<file path="src/rtl/a2d_spi_resp.sv">
// -----------------------------------------------------------------------------
// a2d_spi_resp
//   SPI responder for the 16-bit A2D channel-read protocol. The command
//   received in frame N selects a channel through cmd[13:11]. Frame N+1 shifts
//   back {4'h0, sample} of that channel, MSB first. Samples come from a
//   flattened channel bus, so the block works as an ADC stand-in.
//
// Ports:
//   clk        system clock
//   rst_n      asynchronous active-low reset
//   SS_n       active-low slave select from the master
//   SCLK       serial clock from the master (much slower than clk)
//   MOSI       command bits; sampled on the synchronized SCLK rise
//   MISO       response bits; updated on the synchronized SCLK fall
//   chan_data  channel samples; channel k occupies bits [12k+11:12k]
//   cmd_rcvd   last complete 16-bit command
//   cmd_vld    one-clk pulse when a 16-bit frame completes
//   chan_sel   channel returned in the next frame
//   frame_err  sticky: some frame ended with a bit count other than 16
// -----------------------------------------------------------------------------
module a2d_spi_resp #(
    parameter int SYNC_STAGES = 2,   // synchronizer depth, minimum 2
    parameter int NUM_CH      = 8    // fixed by the 3-bit channel field
) (
    input  logic                   clk,
    input  logic                   rst_n,
    input  logic                   SS_n,
    input  logic                   SCLK,
    input  logic                   MOSI,
    output logic                   MISO,
    input  logic [12*NUM_CH-1:0]   chan_data,
    output logic [15:0]            cmd_rcvd,
    output logic                   cmd_vld,
    output logic [2:0]             chan_sel,
    output logic                   frame_err
);

    typedef enum logic [1:0] {
        IDLE  = 2'd0,
        SHIFT = 2'd1,
        DONE  = 2'd2
    } state_t;

    state_t state, state_nxt;

    // Synchronizers plus one history flop each.
    logic [SYNC_STAGES-1:0] ss_sync, sclk_sync, mosi_sync;
    logic                   ss_hist, sclk_hist, mosi_hist;
    logic                   ss_s, sclk_s;
    logic                   ss_rise, sclk_rise, sclk_fall;

    // Marks how long the synchronizers have carried real input since reset.
    logic [SYNC_STAGES:0]   valid_sr;
    // Set once SS_n has been seen high through a settled synchronizer. This
    // keeps a frame that was cut by reset from being picked up half-way.
    logic                   armed;

    logic [15:0]            tx_shft, rx_shft;
    logic [4:0]             bit_cnt;
    logic [11:0]            sel_sample;

    logic                   start, rx_en, tx_en, commit, err_set;

    // NOTE: sequential state uses non-blocking assignments so every flop
    // samples pre-edge values; blocking here would collapse the sync chain.
    always_ff @(posedge clk or negedge rst_n) begin
        if (!rst_n) begin
            ss_sync   <= '1;
            ss_hist   <= 1'b1;
            sclk_sync <= '0;
            sclk_hist <= 1'b0;
            mosi_sync <= '0;
            mosi_hist <= 1'b0;
        end else begin
            ss_sync   <= {ss_sync[SYNC_STAGES-2:0], SS_n};
            ss_hist   <= ss_sync[SYNC_STAGES-1];
            sclk_sync <= {sclk_sync[SYNC_STAGES-2:0], SCLK};
            sclk_hist <= sclk_sync[SYNC_STAGES-1];
            mosi_sync <= {mosi_sync[SYNC_STAGES-2:0], MOSI};
            mosi_hist <= mosi_sync[SYNC_STAGES-1];
        end
    end

    assign ss_s      = ss_sync[SYNC_STAGES-1];
    assign sclk_s    = sclk_sync[SYNC_STAGES-1];
    assign ss_rise   = ~ss_hist & ss_s;
    assign sclk_rise = ~sclk_hist & sclk_s;
    assign sclk_fall = sclk_hist & ~sclk_s;

    // Sample snapshot source for the frame about to start.
    assign sel_sample = chan_data[12*int'(chan_sel) +: 12];

    always_ff @(posedge clk or negedge rst_n) begin
        if (!rst_n) state <= IDLE;
        else        state <= state_nxt;
    end

    // NOTE: every signal driven here gets a default first, so no path through
    // the case statement can leave one unassigned and infer a latch.
    always_comb begin
        state_nxt = state;
        start     = 1'b0;
        rx_en     = 1'b0;
        tx_en     = 1'b0;
        commit    = 1'b0;
        err_set   = 1'b0;
        case (state)
            IDLE: begin
                // Covers a fresh ss_fall and SS_n already low after a
                // back-to-back DONE.
                if (armed && !ss_s) begin
                    start     = 1'b1;
                    state_nxt = SHIFT;
                end
            end
            SHIFT: begin
                rx_en = sclk_rise;
                // The first fall of a frame only brings SCLK down from idle.
                tx_en = sclk_fall && (bit_cnt != 5'd0);
                if (ss_rise) state_nxt = DONE;
            end
            DONE: begin
                if (bit_cnt == 5'd16) commit  = 1'b1;
                else                  err_set = 1'b1;
                state_nxt = IDLE;
            end
            default: state_nxt = IDLE;
        endcase
    end

    assign cmd_vld = commit;

    always_ff @(posedge clk or negedge rst_n) begin
        if (!rst_n) begin
            valid_sr  <= '0;
            armed     <= 1'b0;
            tx_shft   <= '0;
            rx_shft   <= '0;
            bit_cnt   <= '0;
            cmd_rcvd  <= '0;
            chan_sel  <= '0;
            frame_err <= 1'b0;
        end else begin
            valid_sr <= {valid_sr[SYNC_STAGES-1:0], 1'b1};
            armed    <= armed | (valid_sr[SYNC_STAGES] & ss_s);

            if (start) begin
                tx_shft <= {4'h0, sel_sample};
                rx_shft <= '0;
                bit_cnt <= '0;
            end else begin
                if (rx_en) begin
                    // mosi_hist lines up with the history flop that sclk_rise uses.
                    rx_shft <= {rx_shft[14:0], mosi_hist};
                    if (bit_cnt != 5'd31) bit_cnt <= bit_cnt + 5'd1;
                end
                if (tx_en) tx_shft <= {tx_shft[14:0], 1'b0};
            end

            if (commit) begin
                cmd_rcvd <= rx_shft;
                chan_sel <= rx_shft[13:11];
            end
            if (err_set) frame_err <= 1'b1;
        end
    end

    assign MISO = ss_s ? 1'b0 : tx_shft[15];

endmodule

</file>
<file path="config.mk">
export PLATFORM = ihp-sg13g2
export DESIGN_NAME = a2d_spi_resp
export DESIGN_NICKNAME = d
export VERILOG_FILES = /design/src/rtl/a2d_spi_resp.sv
export SDC_FILE = /design/constraint.sdc
export NUM_CORES = 1
export LEC_CHECK = 0
export ABC_AREA = 1
export BUFFER_PORTS_ARGS = -buffer_cell sg13g2_buf_2
export CAP_MARGIN = 30
export CORE_ASPECT_RATIO = 1.4
export CORE_MARGIN = 20
export CORE_UTILIZATION = 35
export DETAILED_ROUTE_END_ITERATION = 8
export GPL_ROUTABILITY_DRIVEN = 0
export HOLD_SLACK_MARGIN = 0.05
export PLACE_DENSITY = 0.55
export SYNTH_ARGS = -nofsm -noshare
export SYNTH_HDL_FRONTEND = slang
export SYNTH_SLANG_ARGS = --single-unit
</file>
<file path="constraint.sdc">
create_clock -name clk -period 1.8 [get_ports clk]
set_clock_uncertainty 0.05 [all_clocks]
set_input_delay 0.09 -clock clk [delete_from_list [all_inputs] [get_ports clk]]
set_output_delay 0.09 -clock clk [all_outputs]
set_load 0.02 [all_outputs]
</file>
<file path="ihp-sg13g2_excerpts/config.mk">
# From ihp-sg13g2/config.mk (excerpt)
# The design's config.mk overrides what is set with ?=.
export DONT_USE_CELLS += \
sg13g2_lgcp_1 \
sg13g2_sighold \
sg13g2_slgcp_1 \
sg13g2_dfrbp_2
export MIN_ROUTING_LAYER    ?= Metal2
export MAX_ROUTING_LAYER    ?= Metal5
</file>
<file path="ihp-sg13g2_excerpts/tech.lef">
# From ihp-sg13g2/lef/sg13g2_tech.lef (excerpt)
LAYER Metal1
  TYPE ROUTING ;
  DIRECTION HORIZONTAL ;
  PITCH 0.42 ;
  WIDTH 0.16 ;
END Metal1
LAYER Metal2
  TYPE ROUTING ;
  DIRECTION VERTICAL ;
  PITCH 0.48 ;
  WIDTH 0.20 ;
END Metal2
LAYER Metal3
  TYPE ROUTING ;
  DIRECTION HORIZONTAL ;
  PITCH 0.42 ;
  WIDTH 0.20 ;
END Metal3
LAYER Metal4
  TYPE ROUTING ;
  DIRECTION VERTICAL ;
  PITCH 0.48 ;
  WIDTH 0.20 ;
END Metal4
LAYER Metal5
  TYPE ROUTING ;
  DIRECTION HORIZONTAL ;
  PITCH 0.42 ;
  WIDTH 0.20 ;
END Metal5
# From ihp-sg13g2/lef/sg13g2_stdcell.lef (excerpt)
SITE CoreSite
  CLASS CORE ;
  SIZE 0.48 BY 3.78 ;
END CoreSite
</file>
<file path="ihp-sg13g2_excerpts/setRC.tcl">
# From ihp-sg13g2/setRC.tcl (excerpt)
# Resistance in kohm and capacitance in pF, per um of wire. Final timing uses extracted values instead.
set_layer_rc -layer Metal2 -resistance 2.53519E-03 -capacitance 1.69121E-04
set_layer_rc -layer Metal3 -resistance 1.54329E-03 -capacitance 1.82832E-04
set_layer_rc -layer Metal4 -resistance 6.31424E-04 -capacitance 1.66454E-04
set_layer_rc -layer Metal5 -resistance 6.84051E-04 -capacitance 8.57431E-05
set_wire_rc -signal -resistance 2.07259E-03 -capacitance 1.73072E-04
set_wire_rc -clock -resistance 2.48603E-03 -capacitance 1.44812E-04
</file>
<file path="ihp-sg13g2_excerpts/cells.lib">
/* Parts of the Liberty data used for synthesis and timing (excerpt, values as in the source).
   Cells: for some kinds of gate, the type with the most instances after synthesis of the first run.
   It also covers part of the worst setup path after synthesis of the first run. Some of that path's
   arcs have their delay table, with only the index points near the path's slews and loads. Other
   cells, attributes and tables are omitted. */
/* ihp-sg13g2/lib/sg13g2_stdcell_typ_1p20V_25C.lib */
library (sg13g2_stdcell_typ_1p20V_25C) {
  delay_model : table_lookup;
  capacitive_load_unit (1,pf);
  leakage_power_unit : "1pW";
  time_unit : "1ns";
  voltage_unit : "1V";
  input_threshold_pct_fall : 50;
  input_threshold_pct_rise : 50;
  nom_temperature : 25;
  nom_voltage : 1.2;
  output_threshold_pct_fall : 50;
  output_threshold_pct_rise : 50;
  slew_lower_threshold_pct_fall : 20;
  slew_lower_threshold_pct_rise : 20;
  slew_upper_threshold_pct_fall : 80;
  slew_upper_threshold_pct_rise : 80;
  operating_conditions (sg13g2_stdcell_typ_1p20V_25C) {
    process : 1;
    temperature : 25;
    voltage : 1.2;
  }
  lu_table_template (TIMING_DELAY_7x7ds1) {
    variable_1 : input_net_transition;
    variable_2 : total_output_net_capacitance;
  }
  cell (sg13g2_a21oi_1) {
    area : 9.072;
    pin (Y) {
      direction : "output";
      function : "!((A1*A2)+B1)";
      max_capacitance : 0.3;
      timing () {
        related_pin : "A1";
        timing_sense : negative_unate;
        timing_type : combinational;
        cell_rise (TIMING_DELAY_7x7ds1) {
          index_1 ("0.0186, 0.0966");
          index_2 ("0.001, 0.0234, 0.039");
          values ( \
            "0.0469102, 0.178703, 0.268736", \
            "0.0726478, 0.211162, 0.301619" \
          );
        }
      }
    }
    pin (A1) {
      direction : "input";
      capacitance : 0.00301392;
      rise_capacitance : 0.00298592;
      fall_capacitance : 0.00304192;
    }
    pin (A2) {
      direction : "input";
      capacitance : 0.00304949;
      rise_capacitance : 0.00309582;
      fall_capacitance : 0.00300316;
    }
    pin (B1) {
      direction : "input";
      capacitance : 0.00287829;
      rise_capacitance : 0.0029488;
      fall_capacitance : 0.00280779;
    }
  }
  cell (sg13g2_buf_4) {
    area : 14.5152;
    pin (X) {
      direction : "output";
      function : "A";
      max_capacitance : 1.2;
      timing () {
        related_pin : "A";
        timing_sense : positive_unate;
        timing_type : combinational;
        cell_rise (TIMING_DELAY_7x7ds1) {
          index_1 ("0.0186, 0.0966, 0.174, 0.3294");
          index_2 ("0.001, 0.0936");
          values ( \
            "0.0708627, 0.146472", \
            "0.112562, 0.189354", \
            "0.142069, 0.221334", \
            "0.186016, 0.270647" \
          );
        }
      }
    }
    pin (A) {
      direction : "input";
      capacitance : 0.00370215;
      rise_capacitance : 0.0038592;
      fall_capacitance : 0.00354511;
    }
  }
  cell (sg13g2_dfrbpq_1) {
    area : 48.9888;
    cell_leakage_power : 510.516;
    pin (Q) {
      direction : "output";
      function : "IQ";
      max_capacitance : 0.3;
      timing () {
        related_pin : "CLK";
        timing_sense : non_unate;
        timing_type : rising_edge;
        cell_rise (TIMING_DELAY_7x7ds1) {
          index_1 ("0.0186, 0.0966, 0.174");
          index_2 ("0.0234, 0.039, 0.0648");
          values ( \
            "0.221556, 0.264872, 0.336742", \
            "0.259702, 0.303134, 0.374646", \
            "0.28525, 0.328671, 0.400172" \
          );
        }
      }
    }
    pin (CLK) {
      direction : "input";
      capacitance : 0.00276968;
      rise_capacitance : 0.00296935;
      fall_capacitance : 0.00253673;
    }
    pin (D) {
      direction : "input";
      capacitance : 0.00141962;
      rise_capacitance : 0.00140953;
      fall_capacitance : 0.00142972;
    }
    pin (RESET_B) {
      direction : "input";
      capacitance : 0.00508666;
      rise_capacitance : 0.00509659;
      fall_capacitance : 0.00507838;
    }
    ff (IQ,IQN) {
      clear : "RESET_B'";
      clocked_on : "CLK";
      next_state : "D";
    }
  }
  cell (sg13g2_inv_1) {
    area : 5.4432;
    cell_leakage_power : 63.0032;
    pin (Y) {
      direction : "output";
      function : "!(A)";
      max_capacitance : 0.3;
    }
    pin (A) {
      direction : "input";
      capacitance : 0.00286745;
      rise_capacitance : 0.0029192;
      fall_capacitance : 0.00281571;
    }
  }
  cell (sg13g2_inv_2) {
    area : 7.2576;
    pin (Y) {
      direction : "output";
      function : "!(A)";
      max_capacitance : 0.6;
      timing () {
        related_pin : "A";
        timing_sense : negative_unate;
        timing_type : combinational;
        cell_fall (TIMING_DELAY_7x7ds1) {
          index_1 ("0.0186, 0.0966");
          index_2 ("0.001, 0.0468, 0.078");
          values ( \
            "0.0173028, 0.0716669, 0.106156", \
            "0.0342181, 0.117249, 0.15504" \
          );
        }
      }
    }
    pin (A) {
      direction : "input";
      capacitance : 0.00567488;
      rise_capacitance : 0.0057764;
      fall_capacitance : 0.00557335;
    }
  }
  cell (sg13g2_nand2_1) {
    area : 7.2576;
    cell_leakage_power : 81.2456;
    pin (Y) {
      direction : "output";
      function : "!(A*B)";
      max_capacitance : 0.3;
    }
    pin (A) {
      direction : "input";
      capacitance : 0.00288593;
      rise_capacitance : 0.00292764;
      fall_capacitance : 0.00284422;
    }
    pin (B) {
      direction : "input";
      capacitance : 0.00297812;
      rise_capacitance : 0.00309603;
      fall_capacitance : 0.0028602;
    }
  }
  cell (sg13g2_nand2b_1) {
    area : 9.072;
    pin (Y) {
      direction : "output";
      function : "!(!A_N*B)";
      max_capacitance : 0.3;
      timing () {
        related_pin : "B";
        timing_sense : negative_unate;
        timing_type : combinational;
        cell_rise (TIMING_DELAY_7x7ds1) {
          index_1 ("0.0186, 0.0966");
          index_2 ("0.001, 0.0234");
          values ( \
            "0.0261567, 0.0904872", \
            "0.0523392, 0.133828" \
          );
        }
      }
    }
    pin (A_N) {
      direction : "input";
      capacitance : 0.00224218;
      rise_capacitance : 0.0022721;
      fall_capacitance : 0.00221226;
    }
    pin (B) {
      direction : "input";
      capacitance : 0.00302537;
      rise_capacitance : 0.00314371;
      fall_capacitance : 0.00290704;
    }
  }
  cell (sg13g2_nand3_1) {
    area : 9.072;
    pin (Y) {
      direction : "output";
      function : "!(A*B*C)";
      max_capacitance : 0.3;
      timing () {
        related_pin : "A";
        timing_sense : negative_unate;
        timing_type : combinational;
        cell_rise (TIMING_DELAY_7x7ds1) {
          index_1 ("0.0186, 0.0966, 0.174");
          index_2 ("0.001, 0.0234");
          values ( \
            "0.0256186, 0.0893872", \
            "0.0492942, 0.132368", \
            "0.0610425, 0.166523" \
          );
        }
        cell_fall (TIMING_DELAY_7x7ds1) {
          index_1 ("0.0186, 0.0966");
          index_2 ("0.001, 0.0234");
          values ( \
            "0.0439296, 0.180243", \
            "0.0694206, 0.217081" \
          );
        }
      }
    }
    pin (A) {
      direction : "input";
      capacitance : 0.00287977;
      rise_capacitance : 0.00291574;
      fall_capacitance : 0.0028438;
    }
    pin (B) {
      direction : "input";
      capacitance : 0.00300949;
      rise_capacitance : 0.00311491;
      fall_capacitance : 0.00290407;
    }
    pin (C) {
      direction : "input";
      capacitance : 0.00297917;
      rise_capacitance : 0.00310025;
      fall_capacitance : 0.00285809;
    }
  }
  cell (sg13g2_nor2_1) {
    area : 7.2576;
    cell_leakage_power : 82.9235;
    pin (Y) {
      direction : "output";
      function : "!(A+B)";
      max_capacitance : 0.3;
    }
    pin (A) {
      direction : "input";
      capacitance : 0.00304068;
      rise_capacitance : 0.00301218;
      fall_capacitance : 0.00306918;
    }
    pin (B) {
      direction : "input";
      capacitance : 0.00291906;
      rise_capacitance : 0.00299277;
      fall_capacitance : 0.00284534;
    }
  }
  cell (sg13g2_o21ai_1) {
    area : 9.072;
    cell_leakage_power : 126.64;
    pin (Y) {
      direction : "output";
      function : "!((A1+A2)*B1)";
      max_capacitance : 0.3;
    }
    pin (A1) {
      direction : "input";
      capacitance : 0.00337155;
      rise_capacitance : 0.00346418;
      fall_capacitance : 0.00327892;
    }
    pin (A2) {
      direction : "input";
      capacitance : 0.0033406;
      rise_capacitance : 0.00352754;
      fall_capacitance : 0.00315366;
    }
    pin (B1) {
      direction : "input";
      capacitance : 0.00320963;
      rise_capacitance : 0.00329962;
      fall_capacitance : 0.00311964;
    }
  }
}
</file>
# Yosys cells after proc, flatten, opt, wreduce, memory -nomap -nowiden

Cells that the tools add are included.
W data, S select, Z words.

$add $sub $neg: 1
Multipliers: 1
Eq/ne operators: 6
Shifts and indexed selects: 1
Muxes and demuxes: 19
Bitwise operators: 8
Reductions and logical operators: 10

Operators with widths:

| operator              | count |
|---|---|
| $shiftx A96 B8 Y12    | 1 |
| $mux W16              | 4 |
| $mux W5               | 3 |
| $mux W1               | 9 |
| $reduce_bool A2 Y1    | 3 |
| $add A5 B1 Y5 const B | 1 |
| $eq A5 B5 Y1 const B  | 1 |
| $mul A2 B3 Y5 const A | 1 |
| $ne A5 B5 Y1 const B  | 1 |
| $reduce_bool A5 Y1    | 1 |
| $and A1 B1 Y1         | 4 |
| $mux W2               | 2 |
| $ne A2 B2 Y1 const B  | 2 |
| $pmux W2 S2           | 1 |
| $reduce_and A2 Y1     | 2 |
| $not A1 Y1            | 3 |
| $eq A2 B1 Y1 const B  | 1 |
| $eq A2 B2 Y1 const B  | 1 |
| $logic_and A1 B1 Y1   | 2 |
| $logic_not A2 Y1      | 1 |
| $logic_not A1 Y1      | 1 |
| $or A1 B1 Y1          | 1 |

Flip-flop bits (word level): 72
Bits of input ports: 101
Output and inout bits: 22
Word-level logic and storage cells: 61

# Logic depth before layout (Yosys ltp)

Gate-level depths: netlist of the first run.

Word-level depth: 6
Depth in mapped cells: 9
Gate-level depth less buffers: 8

# Worst setup path after synthesis of the first run

No wires, ideal clock.

Path type: register to register
Start point: register, netlist name cmd_rcvd[13]
End point: register tx_shft[10]
Setup time: 122 ps
Data arrival time: 825 ps
Required time: 1628 ps
Slack: 803 ps
Stages on the path, launching flop included: 10
Buffers on the path: 3
Period minus slack after synthesis: 997 ps
Cell sequence: dfrbpq_1 -> buf_4 -> inv_2 -> buf_4 -> buf_8 -> nand2b_1 -> nand3_1 -> nand3_1 -> nand3_1 -> a21oi_1

RTL lines:

| what                 | line | text |
|---|---|---|
| end signal, assigned | 148  | `tx_shft <= {4'h0, sel_sample};` |
| end signal, assigned | 157  | `if (tx_en) tx_shft <= {tx_shft[14:0], 1'b0};` |
| end, declared        | 58   | `logic [15:0] tx_shft, rx_shft;` |

# Final worst setup path of the first run

Start point: register bit_cnt[0]
End point: output port cmd_vld

Longest elaborated chain between the ends: 3

Ends and longest elaborated chain:

| what                   | line | text |
|---|---|---|
| start, declared        | 59   | `logic [4:0] bit_cnt;` |
| start signal, assigned | 155  | `if (bit_cnt != 5'd31) bit_cnt <= bit_cnt + 5'd1;` |
| $eq A5 B5 Y1           | 123  | `if (bit_cnt == 5'd16) commit = 1'b1;` |
| $mux W1                | 123  |  |
| $mux W1                | 107  | `case (state)` |
| end, declared          | 33   | `output logic cmd_vld,` |

No other way between the ends.

# Use of the excerpt's cells after synthesis of the first run

Cells by type:

| library cell                  | count | total area (um^2) |
|---|---|---|
| nand2_1                       | 103   | 747.5 |
| nand3_1                       | 93    | 843.7 |
| inv_1                         | 89    | 484.4 |
| dfrbpq_1                      | 69    | 3380.2 |
| o21ai_1                       | 40    | 362.9 |
| nand2b_1                      | 31    | 281.2 |
| nor2_1                        | 28    | 203.2 |
| a21oi_1                       | 17    | 154.2 |
| buf_4                         | 9     | 130.6 |
| inv_2                         | 4     | 29.0 |
| types not in the excerpt (14) | 66    | 749.3 |
| total                         | 549   | 7366.5 |

# Slew, load and delay along the worst setup path after synthesis of the first run

No wires, ideal clock.

Path type: register to register
Clock arrival at the launching flip-flop: 0.0000 ns

Arcs:

| library cell | arc      | edge in and out | input transition (ns) | output load (pF) | arc delay (ns) | arrival at the output (ns) |
|---|---|---|---|---|---|---|
| dfrbpq_1     | CLK to Q | rise to rise    | 0.0000                | 0.0262           | 0.2201         | 0.2201 |
| buf_4        | A to X   | rise to rise    | 0.1142                | 0.0225           | 0.1372         | 0.3573 |
| inv_2        | A to Y   | rise to fall    | 0.0432                | 0.0087           | 0.0333         | 0.3906 |
| buf_4        | A to X   | fall to fall    | 0.0236                | 0.0340           | 0.0878         | 0.4784 |
| buf_8        | A to X   | fall to fall    | 0.0405                | 0.0301           | 0.0838         | 0.5621 |
| nand2b_1     | B to Y   | fall to rise    | 0.0275                | 0.0029           | 0.0348         | 0.5970 |
| nand3_1      | A to Y   | rise to fall    | 0.0281                | 0.0028           | 0.0584         | 0.6553 |
| nand3_1      | A to Y   | fall to rise    | 0.0521                | 0.0029           | 0.0420         | 0.6973 |
| nand3_1      | A to Y   | rise to fall    | 0.0469                | 0.0030           | 0.0660         | 0.7633 |
| a21oi_1      | A1 to Y  | fall to rise    | 0.0549                | 0.0014           | 0.0614         | 0.8246 |

Data arrival time: 0.8246 ns
Required time: 1.6279 ns
Slack: 0.8033 ns

==> reports/metrics.yaml, run 1 <==
outcome: "finished with violations"
failed_checks: "max-fanout violations"
nets: 816
htree_levels: 4
wl_per_cell_um: 22.82
grt_pass1_wl_mm: 25.49
path_clk_slew_ns: 0.03
drv_fanout: 1
drtPass1Iterations: 4
grt-ovfl-total: 0
diodes: 0
grtUsageTotal_pct: 6.513
hold_end: "tx_shft[0]"
fp.coreArea_um2: 20360
clock_latency_ns: 0.29
cts_setup_buffers: 0
io_buffers: 122
grt_pass1_vias: 4004
pwr-share-seq_pct: 48.7
r2r_cells: 6
pwr-share-comb_pct: 14.3
drtIter0Drc: 94
rsz0062_at_grt: "false"
critical_path_class: "reg2out"
routed_wirelength_mm: 16.52
dp_hpwl_mm: 13.78
final_cell_mix: "buf_2 (124), nand2_1 (103), inv_1 (100)"
r2r_start: "ss_sync[1]"
die_w_um: 162.6
netlist_instances: 549
r2r_setup_slack_ns: 0.55
route.detailed.drc: 0
max_freq_ghz: 0.6548
hold_depth: 5
power.switching_mw: 1.033
synth.avg_cell_area_um2: 13.42
antenna_left: 0
drive_gt1_share_pct: 21.96
synth-simple-area-share_pct: 32.96
synth_area_um2: 7366
cts_buffers: 17
worstSetupStartpointType: "flop"
ys_ff_latch: 69
max_slew_margin_pct: 90.82
cts.repair.resized: 0
path_max_fanout: 8
wl_metal4_um: 70
synth_xor_area_share_pct: 0
vias: 3787
cts_tree: "done"
tapCellCount: 0
r2r-end: "tx_shft[0]"
wl_metal3_mm: 7.606
cp_data_arrival_time_ns: 1.39
ios: 123
dieArea_um2: 34420
setup_viol_count_final: 0
required_ns: 1.66
grt_max_degree: 17
p_per_area_nw_per_um2: 547.3
clockPowerShare_pct: 36.9
holdWs_ns: 0.1236
slew_viol_final: 0
power.internal_mw: 4.057
tightest_slew_ns: 0.2302
synth_comb_area_leader: "simple AND/OR/NAND/NOR gates"
wl_metal2_mm: 8.842
hold_path_startpoint: "chan_data[84]"
fp.dieH_um: 211.7
finalCritPeriodShare_pct: 84.84
core.rowCount: 44
cts_sinks: 69
netSwitchingFraction_pct: 20.29
synth_fp_nets: 650
timing.final.crit_period_ns: 1.527
synth_seq_area_share_pct: 45.89
initial_utilization_pct: 36.19
hold_viol: 0
synth_compound_area_share_pct: 7.586
setup_tns_ns: 0
area_growth_pct: 26.26
p_leak_nw: 734.2
synth_cell_types: 24
ir_worst_vdd_v: 0.02160
clk_path_buf_depth: 2
synthMuxAreaShare_pct: 0
timing.max_cap.violations: 0
vias_per_cell: 5.231
postCtsHoldBufs: 4
layout_commonest_cell: "buf_2"
cts_root_buf: "buf_8"
fillerInstances: 1291
hold_path_class: "in2reg"
end_kind: "output port"
grt_antenna_before_repair: 0
yosysWarnings: 1
## registers in the layout (all words and copies together), names as in the netlist, 2 cells and up
register	cells
ss_sync	2
rx_shft	16
bit_cnt	5
valid_sr	3
sclk_sync	2
state	2
cmd_rcvd	16
tx_shft	16
mosi_sync	2
## how the worst max path moves through the flow
stage / startpoint / end / cells after the start / slack (ns)
floorplan: cmd_rcvd[13] / tx_shft[10] / 9 / 0.80
global route: bit_cnt[0] / cmd_vld / 8 / 0.14
global placement: ss_sync[1] / tx_shft[8] / 6 / 0.55
finish: bit_cnt[0] / cmd_vld / 8 / 0.27
detailed placement: ss_sync[1] / tx_shft[0] / 6 / 0.54
CTS: bit_cnt[0] / cmd_vld / 8 / 0.28
## cell type report
class	count	area [µm²]	area share (%)
clock buffer	17	749.3	8.057
clock inverter	11	59.88	0.6438
inverter	95	535.2	5.755
multi-input combinational	349	2987	32.11
sequential	69	3380	36.34
tie	1	7.258	0.07803
timing repair buffer	182	1582	17.01
## synthesized netlist by cell type
cell type	count	area (µm²)
inv_4	2	21.77
nor2b_1	23	208.7
nand4_1	1	10.89
buf_2	13	117.9
nor4_2	1	21.77
nand2_2	3	32.66
o21ai_1	40	362.9
nor2_1	28	203.2
inv_1	89	484.4
nand2b_1	31	281.2
a21oi_1	17	154.2
nand3_1	93	843.7
nor3_2	2	32.66
nor2_2	3	32.66
nand2_1	103	747.5
tiehi	1	7.258
buf_1	6	43.55
buf_8	7	165.1
nor2b_2	1	12.70
a21oi_2	2	29.03
a21o_1	1	12.70
dfrbpq_1	69	3380
inv_2	4	29.03
buf_4	9	130.6
## through the flow
step           cells  instance area (µm²)  setup WS [ns]  power, mW  util (%)
6_report         724                 9301         0.2728      5.090     45.69
4_1_cts          724                 9301         0.2760      5.130     45.69
3_3_place_gp     692                 8426         0.5456      3.210     41.39
2_1_floorplan    549                 7366         0.8033      3.045         -
5_1_grt          724                 9301         0.1399      5.291     45.69
3_5_place_dp     692                 8426         0.5398      3.223     41.39
## kinds of logic (layout without fill, tap and decap cells)
kind of cell    count (synthesis)  in the layout
simple gates                  289            289
other cells                     1              1
buf+inv                       130            305
flops                          69             69
compound gates                 60             60
## critical path, cell delays in order (launching register included)
cell,delay (ns)
dfrbpq_1,0.21
nor2_2,0.08
inv_1,0.06
nor4_2,0.13
nand2_2,0.19
buf_1,0.14
buf_1,0.14
inv_1,0.05
buf_2,0.10
## routing by layer
| metal | track usage [%] | up-vias | part of all wire [%] |
|---|---|---|---|
| Metal5 | 0 | - | 0 |
| Metal4 | 0 | 0 | 0.42 |
| Metal3 | 10.69 | 19 | 46 |
| Metal2 | 15.91 | 1664 | 54 |
| Metal1 | - | 2104 | - |
## power by group through the flow
stage | Sequential [mW] | Combinational, mW | Clock, mW
6_report | 2.48 | 0.728 | 1.88
5_1_grt | 2.50 | 0.824 | 1.97
4_1_cts | 2.48 | 0.738 | 1.91
3_5_place_dp | 2.50 | 0.724 | 0
3_3_place_gp | 2.50 | 0.715 | 0
2_1_floorplan | 2.48 | 0.564 | 0
No activity file was read; power rests on OpenSTA's default activity.
==> run 2, diff against run 1 <==
--- a/config.mk
+++ b/config.mk
@@ -14,7 +14,7 @@
 export DETAILED_ROUTE_END_ITERATION = 8
 export GPL_ROUTABILITY_DRIVEN = 0
 export HOLD_SLACK_MARGIN = 0.05
-export PLACE_DENSITY = 0.55
+export PLACE_DENSITY = 0.57
 export SYNTH_ARGS = -nofsm -noshare
 export SYNTH_HDL_FRONTEND = slang
 export SYNTH_SLANG_ARGS = --single-unit
==> constraint.sdc (replaced) <==
create_clock -name clk -period 1.26 [get_ports clk]
set_clock_uncertainty 0.05 [all_clocks]
set_input_delay 0.063 -clock clk [delete_from_list [all_inputs] [get_ports clk]]
set_output_delay 0.063 -clock clk [all_outputs]
set_load 0.02 [all_outputs]
==> reports/metrics.yaml, run 2 (same netlist as run 1, synthesis figures left out) <==
outcome: "finished with violations"
failed_checks: "max-fanout violations"
area_growth_pct: 28.25
cts_sinks: 69
end_kind: "output port"
grt_pass1_wl_mm: 24.41
grtUsageTotal_pct: 6.265
multi_input_area_um2: 2987
grt_antenna_before_repair: 0
core.rowCount: 44
final_cells: 733
power.switching_mw: 1.454
grt-ovfl-total: 0
pwr-share-seq_pct: 48.8
timing.max_cap.violations: 0
routed_wirelength_mm: 15.75
finalCritPeriodShare_pct: 93.21
path_clk_slew_ns: 0.03
postLayoutCoreUtil_pct: 46.41
initial_utilization_pct: 36.19
tapCellCount: 0
wl_metal4_um: 225
grt_pass1_vias: 3966
pwr-share-comb_pct: 14.4
p_total_mw: 7.282
diodes: 0
wl_per_cell_um: 21.49
p_per_area_nw_per_um2: 770.7
grt_max_degree: 17
fillerInstances: 1284
rsz0062_at_grt: "false"
required_ns: 1.15
vias: 3821
drv_fanout: 1
cts_root_buf: "buf_8"
crit_chain: "nor2_2 > inv_2 > nor4_2 > nand2_2 > buf_8 > inv_1 > buf_2"
die_w_um: 162.6
max_slew_margin_pct: 90.57
netSwitchingFraction_pct: 19.96
worstSetupStartpointType: "flop"
power.internal_mw: 5.827
ir_worst_vdd_v: 0.01724
route.detailed.drc: 0
dp_cells: 700
final_cell_mix: "buf_2 (136), nand2_1 (103), inv_1 (99)"
path_max_fanout: 8
stdcell_area_um2: 9448
largestRegisters: "cmd_rcvd x16, rx_shft x16, tx_shft x16"
wl_metal2_mm: 8.057
slew_viol_final: 0
cp-startpoint: "bit_cnt[0]"
setup_viol_count_final: 0
critical_path_class: "reg2out"
r2r_start: "bit_cnt[0]"
drtIter0Drc: 105
cpPeakStageDelay_ns: 0.20
nets: 825
dieArea_um2: 34420
hold_path_startpoint: "chan_data[84]"
regArea_um2: 3384
timing.final.crit_period_ns: 1.174
vias_per_cell: 5.213
htree_levels: 4
layout_commonest_cell: "buf_2"
ios: 123
hold_viol: 0
tightest_slew_ns: 0.2364
setup_tns_ns: 0
dp_hpwl_mm: 13.00
cp_data_arrival_time_ns: 1.06
clk_path_buf_depth: 2
hold_path_class: "in2reg"
drive_gt1_share_pct: 24.42
fp.coreArea_um2: 20360
clock_latency_ns: 0.29
cts_buffers: 17
clockPowerShare_pct: 36.8
drtPass1Iterations: 4
p_leak_nw: 730.5
max_freq_ghz: 0.8515
fp.dieH_um: 211.7
io_buffers: 122
wl_metal3_mm: 7.469
cp_slowest_cell: "dfrbpq_2"
cts_tree: "done"
antenna_left: 0
place_area_um2: 8540
run 2: changes by cell type in the layout (fill, tap and decap cells not counted), moves of 2 or more:
| cell | delta |
|---|---|
| buf_1 | -8 |
| buf_8 | +2 |
| buf_2 | +12 |
| dfrbpq_2 | +2 |
| dfrbpq_1 | -2 |
| buf_4 | +3 |
run 2: final cells by class:
cell class | count | area share (%)
sequential | 69 | 35.82
multi-input combinational | 349 | 31.61
timing repair buffer | 191 | 18.24
clock buffer | 17 | 7.932
inverter | 95 | 5.685
clock inverter | 11 | 0.6338
tie | 1 | 0.07682
run 2: what timing repair did:
action / in CTS / in global routing
hold buffers: 4 / 0
hold endpoints to repair: 7 / 0
pin swaps: 2 / 3
gates resized for setup: 4 / 5
setup buffers: 2 / 0
endpoints found under the setup margin: 1 / 12
run 2: worst paths after layout:
path,end,slack [ns],cells past startpoint
max,cmd_vld,0.09,7
min reg2reg,sclk_sync[1],0.14,0
min in group asynchronous,tx_shft[13],0.34,2
max in group asynchronous,tx_shft[11],0.41,4
min,tx_shft[0],0.08,5
max reg2reg,cmd_rcvd[13],0.11,7
run 2: through the flow:
step | hold WS, ns | setup slack, ns
detailed placement | 0.1041 | 0.06784
global placement | 0.1042 | 0.1248
floorplan | 0.04523 | 0.2633
CTS | 0.07627 | 0.01182
finish | 0.08293 | 0.08554
global route | 0.08460 | 0.0002862
run 2: layer usage:
metal / part of all wire [%] / global-route usage (%)
Metal5: 0 / 0
Metal4: 1.4 / 0.05247
Metal3: 47 / 10.35
Metal2: 51 / 15.16
run 2: worst max-delay path: cells and delay by family, from the launching register on:
family	cells	cell delay (ns)
flip-flops	1	0.20
AND/OR/NAND/NOR	3	0.30
buffers and inverters	4	0.28
run 2: power groups by stage:
stage	clock network, mW	logic [mW]	registers [mW]
finish	2.68	1.05	3.55
global route	2.82	1.18	3.58
CTS	2.72	1.06	3.55
detailed placement	0	1.05	3.57
global placement	0	1.03	3.57
floorplan	0	0.806	3.54
==> run 3, diff against run 2 <==
--- a/config.mk
+++ b/config.mk
@@ -13,6 +13,7 @@
 export CORE_UTILIZATION = 35
 export DETAILED_ROUTE_END_ITERATION = 8
 export GPL_ROUTABILITY_DRIVEN = 0
+export GPL_TIMING_DRIVEN = 0
 export HOLD_SLACK_MARGIN = 0.05
 export PLACE_DENSITY = 0.57
 export SYNTH_ARGS = -nofsm -noshare
==> constraint.sdc (replaced) <==
create_clock -name clk -period 1.26 [get_ports clk]
set_clock_uncertainty 0.05 [all_clocks]
set_input_delay 0.063 -clock clk [delete_from_list [all_inputs] [get_ports clk]]
set_output_delay 0.063 -clock clk [all_outputs]
set_load 0.01 [all_outputs]
==> reports/metrics.yaml, run 3 (same netlist as run 1, synthesis figures left out) <==
dieArea_um2: 34420
grtUsageTotal_pct: 7.467
drive_gt1_share_pct: 28.59
largestRegisters: "cmd_rcvd x16, rx_shft x16, tx_shft x16"
ios: 123
cts_sinks: 69
antenna_left: 0
p_leak_nw: 696.1
hold_path_class: "in2reg"
finalCritPeriodShare_pct: 98.45
tightest_slew_ns: 0.2724
stdcell_area_um2: 10210
path_max_fanout: 3
setup_viol_count_final: 0
max_slew_margin_pct: 89.14
hold_viol: 0
timing.final.crit_period_ns: 1.240
timing.max_cap.violations: 0
place_area_um2: 8778
tapCellCount: 0
dp_hpwl_mm: 15.42
grt_pass1_vias: 4292
layout_commonest_cell: "buf_2"
drv_fanout: 1
rsz0062_at_grt: "true"
core.rowCount: 44
fp.dieH_um: 211.7
cts_root_buf: "buf_8"
diodes: 0
route.detailed.drc: 0
slew_viol_final: 0
outcome: "finished with violations"
routed_wirelength_mm: 19.12
drtIter0Drc: 260
cts_buffers: 17
htree_levels: 4
required_ns: 1.15
area_growth_pct: 38.60
clk_path_buf_depth: 2
dp_cells: 713
initial_utilization_pct: 36.19
critical_path_class: "reg2out"
final_cell_mix: "buf_2 (140), nand2_1 (102), inv_1 (98)"
vias_per_cell: 5.466
wl_per_cell_um: 24.96
vias: 4187
path_clk_slew_ns: 0.03
drtPass1Iterations: 4
fillerInstances: 1260
grt_pass1_wl_mm: 28.62
nets: 858
clock_latency_ns: 0.30
final_cells: 766
max_freq_ghz: 0.8061
p_per_area_nw_per_um2: 753.9
die_w_um: 162.6
grt-ovfl-total: 0
end_kind: "output port"
grt_antenna_before_repair: 0
io_buffers: 122
failed_checks: "max-fanout violations"
cts_tree: "done"
worstSetupStartpointType: "flop"
ir_worst_vdd_v: 0.01209
grt_max_degree: 17
cp_data_arrival_time_ns: 1.13
fp.coreArea_um2: 20360
run 3: cell count changes in the layout (fill, tap and decap cells not counted):
cell and change:
buf_8 +19, buf_4 +9, buf_2 +4, inv_4 +4, buf_16 +3, dfrbpq_1 -3
dfrbpq_2 +3, inv_2 -3, buf_1 -2, inv_1 -1, nand2_1 -1, nand2_2 +1
run 3: path summary, 6_finish.rpt:
kind                               startpoint          end  slack (ns)  cells after the start
worst max-delay path               bit_cnt[0]      cmd_vld        0.02                      8
worst min-delay path            chan_data[84]   tx_shft[0]        0.11                      5
worst max register to register     bit_cnt[0]  cmd_rcvd[5]        0.05                     10
worst min register to register    valid_sr[1]  valid_sr[2]        0.14                      0
max in group asynchronous               rst_n        armed        0.44                      5
min in group asynchronous               rst_n  valid_sr[2]        0.17                      3
run 3: area by class of cell:
class | count | area [µm²] | area share [%]
Tie cell | 1 | 7.258 | 0.07109
Clock inverter | 11 | 59.88 | 0.5865
Inverter | 95 | 553.4 | 5.420
Clock buffer | 17 | 749.3 | 7.340
Buffer | 33 | 497.1 | 4.869
Multi-Input combinational cell | 349 | 2990 | 29.29
Sequential cell | 69 | 3389 | 33.20
Timing Repair Buffer | 191 | 1963 | 19.23
run 3: metal layers:
| layer | up-vias | routed length, µm | global-route usage [%] |
|---|---|---|---|
| Metal1 | 2189 | - | - |
| Metal2 | 1897 | 10030 | 19.24 |
| Metal3 | 99 | 8304 | 11.27 |
| Metal4 | 2 | 782 | 0.2623 |
| Metal5 | - | 5 | 0 |
run 3: critical path, stage by stage (launching register included):
cell and delay (ns):
dfrbpq_2 0.19, nor2_2 0.08, inv_2 0.05, nor4_2 0.12, buf_1 0.12, nand2_2 0.09
buf_8 0.10, inv_4 0.03, buf_8 0.06
run 3: where the power goes:
group / internal, mW / total, mW / switching, mW
logic: 0.769 / 1.46 / 0.686
clock network: 1.92 / 2.70 / 0.774
registers: 3.42 / 3.54 / 0.120
run 3: metrics by stage:
step | utilization (%) | setup TNS [ns] | hold WS, ns | setup WS (ns) | power (mW)
3_3_place_gp | 41.62 | 0 | 0.1047 | 0.03341 | 4.670
3_5_place_dp | 43.12 | -7.460 | 0.1052 | -0.3831 | 4.760
5_1_grt | 50.15 | -0.3967 | 0.1077 | -0.05395 | 8.009
2_1_floorplan | - | 0 | 0.04523 | 0.3108 | 4.344
4_1_cts | 49.04 | -0.002707 | 0.08384 | -0.002707 | 7.620
6_report | 50.15 | 0 | 0.1064 | 0.01950 | 7.697
run 3: timing repair:
action	4_1_cts	5_1_grt
pin swaps	5	6
hold buffers	4	0
setup buffers	19	8
cloned	0	0
endpoints found under the setup margin	39	42
hold endpoints to repair	4	0
gates resized for setup	43	39
